## src/rtl/rr_dec_arbiter_pkg.sv

```systemverilog
// Shared types and helpers for the round-robin decoder arbiter.
// Optional feature macro: ARB_LOCK_EN (adds a lock input that suppresses the hold-time timeout).
package arb_pkg;

    localparam int NREQ  = 4;
    localparam int IDX_W = 2;
    localparam int CNT_W = 8;

    typedef enum logic {
        ARB_IDLE,
        ARB_GRANT
    } arb_state_t;

    typedef struct packed {
        logic             found;
        logic [IDX_W-1:0] idx;
    } pick_t;

    // Search upward from ptr+1, wrapping; the first set request wins.
    function automatic pick_t rr_pick(input logic [NREQ-1:0] req, input logic [IDX_W-1:0] ptr);
        pick_t            p;
        logic [IDX_W-1:0] k;
        p = '0;
        for (int i = 1; i <= NREQ; i++) begin
            k = ptr + IDX_W'(i);
            if (!p.found && req[k]) begin
                p.found = 1'b1;
                p.idx   = k;
            end
        end
        return p;
    endfunction

endpackage : arb_pkg

```

## src/rtl/rr_dec_arbiter_if.sv

```systemverilog
// Request/grant bundle between requesters and the arbiter.
// Optional feature macro: ARB_LOCK_EN (adds the lock signal).
interface rr_dec_arbiter_if;
    import arb_pkg::*;

    logic [NREQ-1:0]  req;
    logic [IDX_W-1:0] gnt_idx;
    logic             gnt_v;
    logic [NREQ-1:0]  gnt;
    logic [CNT_W-1:0] hold_cnt;
`ifdef ARB_LOCK_EN
    logic             lock;

    modport master (output req, output lock, input gnt_idx, input gnt_v, input gnt, input hold_cnt);
    modport slave  (input req, input lock, output gnt_idx, output gnt_v, output gnt, output hold_cnt);
`else
    modport master (output req, input gnt_idx, input gnt_v, input gnt, input hold_cnt);
    modport slave  (input req, output gnt_idx, output gnt_v, output gnt, output hold_cnt);
`endif

endinterface : rr_dec_arbiter_if

```

## src/rtl/rr_dec_arbiter_gnt_dec.sv

```systemverilog
// 2-to-4 decoder with enable; turns the registered grant index/valid into a one-hot grant.
module gnt_dec
    import arb_pkg::*;
(
    input  logic [IDX_W-1:0] idx_i,
    input  logic             en_i,
    output logic [NREQ-1:0]  gnt_o
);

    assign gnt_o = en_i ? (NREQ'(1) << idx_i) : '0;

endmodule : gnt_dec

```

## src/rtl/rr_dec_arbiter.sv

```systemverilog
// Round-robin arbiter for 4 requesters with a bounded hold time per owner.
// Optional feature macro: ARB_LOCK_EN (lock input keeps the owner past MAX_HOLD).
module rr_dec_arbiter
    import arb_pkg::*;
#(
    parameter int MAX_HOLD = 8
) (
    input  logic              clk,
    input  logic              rst,
    rr_dec_arbiter_if.slave   bus
);

    localparam logic [CNT_W-1:0] MAX_CNT = CNT_W'(MAX_HOLD);

    arb_state_t       state_q, state_d;
    logic [IDX_W-1:0] ptr_q, ptr_d;
    logic [IDX_W-1:0] gnt_idx_q, gnt_idx_d;
    logic [CNT_W-1:0] hold_cnt_q, hold_cnt_d;

    logic [NREQ-1:0]  owner_mask;
    logic [NREQ-1:0]  others;
    logic             owner_req;
    logic             at_max;
    logic             lock_act;
    pick_t            pick_free;
    pick_t            pick_next;

    assign owner_mask = NREQ'(1) << gnt_idx_q;
    assign others     = bus.req & ~owner_mask;
    assign owner_req  = bus.req[gnt_idx_q];
    assign at_max     = (hold_cnt_q == MAX_CNT);
    assign pick_free  = rr_pick(bus.req, ptr_q);
    assign pick_next  = rr_pick(others, gnt_idx_q);

`ifdef ARB_LOCK_EN
    assign lock_act = bus.lock;
`else
    assign lock_act = 1'b0;
`endif

    always_comb begin
        // NOTE: every next-state signal gets its default first, so no path can infer a latch.
        state_d    = state_q;
        ptr_d      = ptr_q;
        gnt_idx_d  = gnt_idx_q;
        hold_cnt_d = hold_cnt_q;

        unique case (state_q)
            ARB_IDLE: begin
                if (pick_free.found) begin
                    state_d    = ARB_GRANT;
                    gnt_idx_d  = pick_free.idx;
                    ptr_d      = pick_free.idx;
                    hold_cnt_d = CNT_W'(1);
                end
            end

            ARB_GRANT: begin
                if (!owner_req) begin
                    if (pick_next.found) begin
                        gnt_idx_d  = pick_next.idx;
                        ptr_d      = pick_next.idx;
                        hold_cnt_d = CNT_W'(1);
                    end else begin
                        state_d    = ARB_IDLE;
                        hold_cnt_d = '0;
                    end
                end else if (at_max && !lock_act) begin
                    // Timeout: hand over if anyone else waits, otherwise restart the hold window.
                    if (pick_next.found) begin
                        gnt_idx_d = pick_next.idx;
                        ptr_d     = pick_next.idx;
                    end
                    hold_cnt_d = CNT_W'(1);
                end else if (at_max) begin
                    hold_cnt_d = MAX_CNT;
                end else begin
                    hold_cnt_d = hold_cnt_q + CNT_W'(1);
                end
            end

            default: begin
                state_d    = ARB_IDLE;
                hold_cnt_d = '0;
            end
        endcase
    end

    always_ff @(posedge clk or posedge rst) begin
        // NOTE: non-blocking assignments make every register sample pre-edge values.
        if (rst) begin
            state_q    <= ARB_IDLE;
            ptr_q      <= IDX_W'(3);
            gnt_idx_q  <= '0;
            hold_cnt_q <= '0;
        end else begin
            state_q    <= state_d;
            ptr_q      <= ptr_d;
            gnt_idx_q  <= gnt_idx_d;
            hold_cnt_q <= hold_cnt_d;
        end
    end

    assign bus.gnt_idx  = gnt_idx_q;
    assign bus.gnt_v    = (state_q == ARB_GRANT);
    assign bus.hold_cnt = hold_cnt_q;

    gnt_dec u_gnt_dec (
        .idx_i (gnt_idx_q),
        .en_i  (state_q == ARB_GRANT),
        .gnt_o (bus.gnt)
    );

endmodule : rr_dec_arbiter

```

## src/flat_wrapper.sv

```systemverilog
// flat-port wrapper written by rule: the top's interface ports become plain ports
module rr_dec_arbiter_flat import arb_pkg::*;
#(
    parameter int MAX_HOLD = 8
)
  (clk, rst, bus_req, bus_gnt_idx, bus_gnt_v, bus_gnt, bus_hold_cnt);
  rr_dec_arbiter_if bus_i ();
  input  logic clk;
  input  logic rst;
  input wire logic [$bits(bus_i.req)-1:0] bus_req;
  output wire logic [$bits(bus_i.gnt_idx)-1:0] bus_gnt_idx;
  output wire logic [$bits(bus_i.gnt_v)-1:0] bus_gnt_v;
  output wire logic [$bits(bus_i.gnt)-1:0] bus_gnt;
  output wire logic [$bits(bus_i.hold_cnt)-1:0] bus_hold_cnt;
  assign bus_i.req = bus_req;
  assign bus_gnt_idx = bus_i.gnt_idx;
  assign bus_gnt_v = bus_i.gnt_v;
  assign bus_gnt = bus_i.gnt;
  assign bus_hold_cnt = bus_i.hold_cnt;
  rr_dec_arbiter #(.MAX_HOLD(MAX_HOLD)) u_core (.clk(clk), .rst(rst), .bus(bus_i));
endmodule
```

## config.mk

```make
export PLATFORM = ihp-sg13g2
export DESIGN_NAME = rr_dec_arbiter_flat
export DESIGN_NICKNAME = d
export VERILOG_FILES = /design/src/rtl/rr_dec_arbiter_pkg.sv /design/src/rtl/rr_dec_arbiter_if.sv /design/src/rtl/rr_dec_arbiter_gnt_dec.sv /design/src/rtl/rr_dec_arbiter.sv /design/src/flat_wrapper.sv
export SDC_FILE = /design/constraint.sdc
export NUM_CORES = 1
export LEC_CHECK = 0
export ABC_CLOCK_PERIOD_IN_PS = 2200
export BUFFER_PORTS_ARGS = -buffer_cell sg13g2_buf_4
export CAP_MARGIN = 20
export CORE_UTILIZATION = 45
export DETAILED_ROUTE_END_ITERATION = 7
export GPL_TIMING_DRIVEN = 0
export PLACE_DENSITY = 0.73
export SKIP_LAST_GASP = 1
export SLEW_MARGIN = 20
export SYNTH_ARGS = -nofsm -noshare
export SYNTH_HDL_FRONTEND = slang
export SYNTH_SLANG_ARGS = --single-unit
```

## constraint.sdc

```tcl
create_clock -name clk -period 2.2 [get_ports clk]
set_input_delay 0 -clock clk [delete_from_list [all_inputs] [get_ports clk]]
set_output_delay 0 -clock clk [all_outputs]
set_load 0.005 [all_outputs]
```

==> flow_metrics.env <==
export IMPL_core_area_mm2=0.00374
export IMPL_finClkSkew_ps=1.46
export IMPL_slew_violations=0
export IMPL_worstReg2RegStart="u_core.bus.gnt_v"
export IMPL_power_leakage_nw=115
export IMPL_port_buffers=19
export IMPL_numCtsBuffers=3
export IMPL_holdPathStages=2
export IMPL_finalWeightedCongestion=0.454
export IMPL_post_cts_resized=0
export IMPL_cts_tree="done"
export IMPL_initial_core_util=0.465
export IMPL_overflow=0
export IMPL_postCtsSetupRepairBufs=0
export IMPL_tns_ps=0
export IMPL_ys_warn_count=1
export IMPL_slowest_delay_ps=210
export IMPL_worst_pin_slew_ps=240
export IMPL_min_period_over_period=0.692
export IMPL_ios=21
export IMPL_cp_startpoint="u_core.bus.gnt_v"
export IMPL_post_route_min_period_ps=1520
export IMPL_synthesis_instances=116
export IMPL_final_common_cell="buf_4"
export IMPL_wl_per_cell_um=23.6
export IMPL_grt_max_degree=9
export IMPL_hold_viol=0
export IMPL_die_h_um=97.2
export IMPL_netlist_top_cells_area="dfrbpq_1 37%, o21ai_1 9.4%, mux2_1 6.3%"
export IMPL_ys_seq_elements=13
export IMPL_critical_path_class="flip-flop to flip-flop"
export IMPL_diodes=0
export IMPL_drc=0
export IMPL_drt_iter0_drc=148
export IMPL_vias_per_cell=6.61
export IMPL_nFillCells=220
export IMPL_crit_buf_inv=3
export IMPL_avgSynthCellArea_um2=15.0
export IMPL_syn_nets=122
export IMPL_drt_wl_total_mm=3.47
export IMPL_crit_family="buffers and inverters"
export IMPL_status="finished, final reports clean"
export IMPL_fin_area_mm2=0.00211
export IMPL_cts_buffer_depth=2
export IMPL_hpwlAfterDp_mm=2.76
export IMPL_maxCapViolCount=0
export IMPL_critPathMaxFanout=8
export IMPL_finalNetCount=154
export IMPL_syn_cell_area_mm2=0.00174
export IMPL_netlist_area_leader_share=0.366
export IMPL_crit_chain="buf_1 -> nor2b_2 -> a22oi_1 -> buf_8 -> buf_1 -> o21ai_1 -> or2_2 -> mux2_1"
export IMPL_h_tree_depth=1
export IMPL_rsz0062_at_grt="no"
export IMPL_grt_usage=0.0553
export IMPL_critPathRequiredTime_ps=2270
export IMPL_antenna_found_initial=0
export IMPL_drv_fanout=0
export IMPL_setup_viol=0
export IMPL_nWellTaps=0
export IMPL_slew_headroom=0.904
export IMPL_die_area_mm2=0.00945
export IMPL_hold_start="bus_req[1]"
export IMPL_yosys_area_top_type="dfrbpq_1"
export IMPL_crit_slowest_cell="o21ai_1"
export IMPL_clk_latency_ps=170
export IMPL_drive_gt1_frac=0.218
export IMPL_crit_top_cell="buf_1"
export IMPL_holdWs_ps=58.5
export IMPL_place_area_mm2=0.00208
export IMPL_rrSetupSlack_ps=680
export IMPL_synth_cell_type_count=31
export IMPL_crit_cells=8
export IMPL_grt_pass1_vias=939
export IMPL_rows=16
export IMPL_clk_pin_slew_worst_paths_ps=70
export IMPL_cts_root_buffer="buf_2"
export IMPL_clkSinkCount=13
export IMPL_ant_nets=0
export IMPL_crit_path_end_kind="flip-flop"
export IMPL_cts_hold_buf=0
export IMPL_layout_common_cells="19 x buf_4, 18 x o21ai_1, 13 x dfrbpq_1, 11 x buf_1, 8 x inv_1"
export IMPL_vdd_drop_max_mv=4.40
export IMPL_min_path_type="input pin to flip-flop"
export IMPL_fmax_mhz=657
export IMPL_yosysSeqAreaShare=0.366
export IMPL_start_kind="flip-flop"
export IMPL_reg2reg_depth=8
export IMPL_die_w_um=97.2
export IMPL_first_pass_iters=4
export IMPL_power_density_mw_per_mm2=486
export IMPL_vias=971
export IMPL_arrival_ps=1590
export IMPL_syn2layout_area_growth_pct=21.0
export IMPL_grt_pass1_wl_mm=5.82
flip-flops by register name (all words and copies together), names as in the netlist:
| signal | flops |
|---|---|
| u_core.bus.gnt_idx | 2 |
| u_core.bus.gnt_v | 1 |
| u_core.bus.hold_cnt | 8 |
| u_core.ptr_q | 2 |
synth_stat cells, drive strengths merged:
cell,n
nand3b,2
a21o,4
nand3,5
or2,5
nand4,1
buf,6
a221oi,1
nand2,5
and2,6
a21oi,5
nor2,4
and3,2
a22oi,5
xnor2,1
mux2,8
nand2b,6
and4,1
nor4,4
dfrbpq,13
nor2b,3
or4,2
o21ai,18
nor3,2
inv,7
kinds of logic (layout without fill, tap and decap cells):
| group | count (synthesis) | after routing | synth area share |
|---|---|---|---|
| muxes | 8 | 8 | 0.0854 |
| and+or+nand+nor | 48 | 48 | 0.277 |
| DFF | 13 | 13 | 0.366 |
| AOI/OAI and AO/OA | 33 | 33 | 0.188 |
| buffers and inverters | 13 | 44 | 0.0750 |
| xor gates and xnor gates | 1 | 1 | 0.00833 |
report_power, final:
part           total (W)  internal, W  switching (W)
Clock          0.0000768    0.0000288      0.0000479
Sequential      0.000460     0.000404      0.0000563
Combinational   0.000487     0.000281       0.000207
through the flow:
step	power, W	util	instances	setup WS (ps)
final	0.00102	0.563	147	678
after global routing	0.00110	0.563	147	549
after CTS	0.00103	0.563	147	686
after detailed placement	0.000955	0.554	143	710
after global placement	0.000932	0.539	135	890
after floorplan	0.000781	-	116	1060
layer usage:
layer   part of all wire  wire length (um)  GRT usage  vias up
Metal1                 -                 -          -      487
Metal2              0.58              2010      0.161      450
Metal4             0.032               110          0        0
Metal5                 0                 0          0        -
Metal3              0.39              1350     0.0722       34
worst reg2reg max path, stage by stage, from the launching register on:
cell and delay [ps]:
dfrbpq_1 200, buf_1 160, nor2b_2 180, a22oi_1 110
buf_8 100, buf_1 130, o21ai_1 210, or2_2 160
mux2_1 160
worst paths after layout:
check / to
hold / removal: u_core.bus.gnt_v
setup reg to reg: u_core.bus.gnt_idx[0]
max in group asynchronous: u_core.bus.hold_cnt[2]
hold reg to reg: u_core.bus.hold_cnt[5]
setup / recovery: u_core.bus.gnt_idx[0]
min in group asynchronous: u_core.ptr_q[1]
area by class of cell:
cell class | instances | area [um2] | area share
Clock inverter | 1 | 5.44 | 0.00258
Sequential cell | 13 | 637 | 0.302
Buffer | 6 | 92.5 | 0.0439
Inverter | 7 | 38.1 | 0.0181
Timing Repair Buffer | 27 | 334 | 0.158
Clock buffer | 3 | 27.2 | 0.0129
Multi-Input combinational cell | 90 | 974 | 0.462
(Power assumes the default switching activity.)
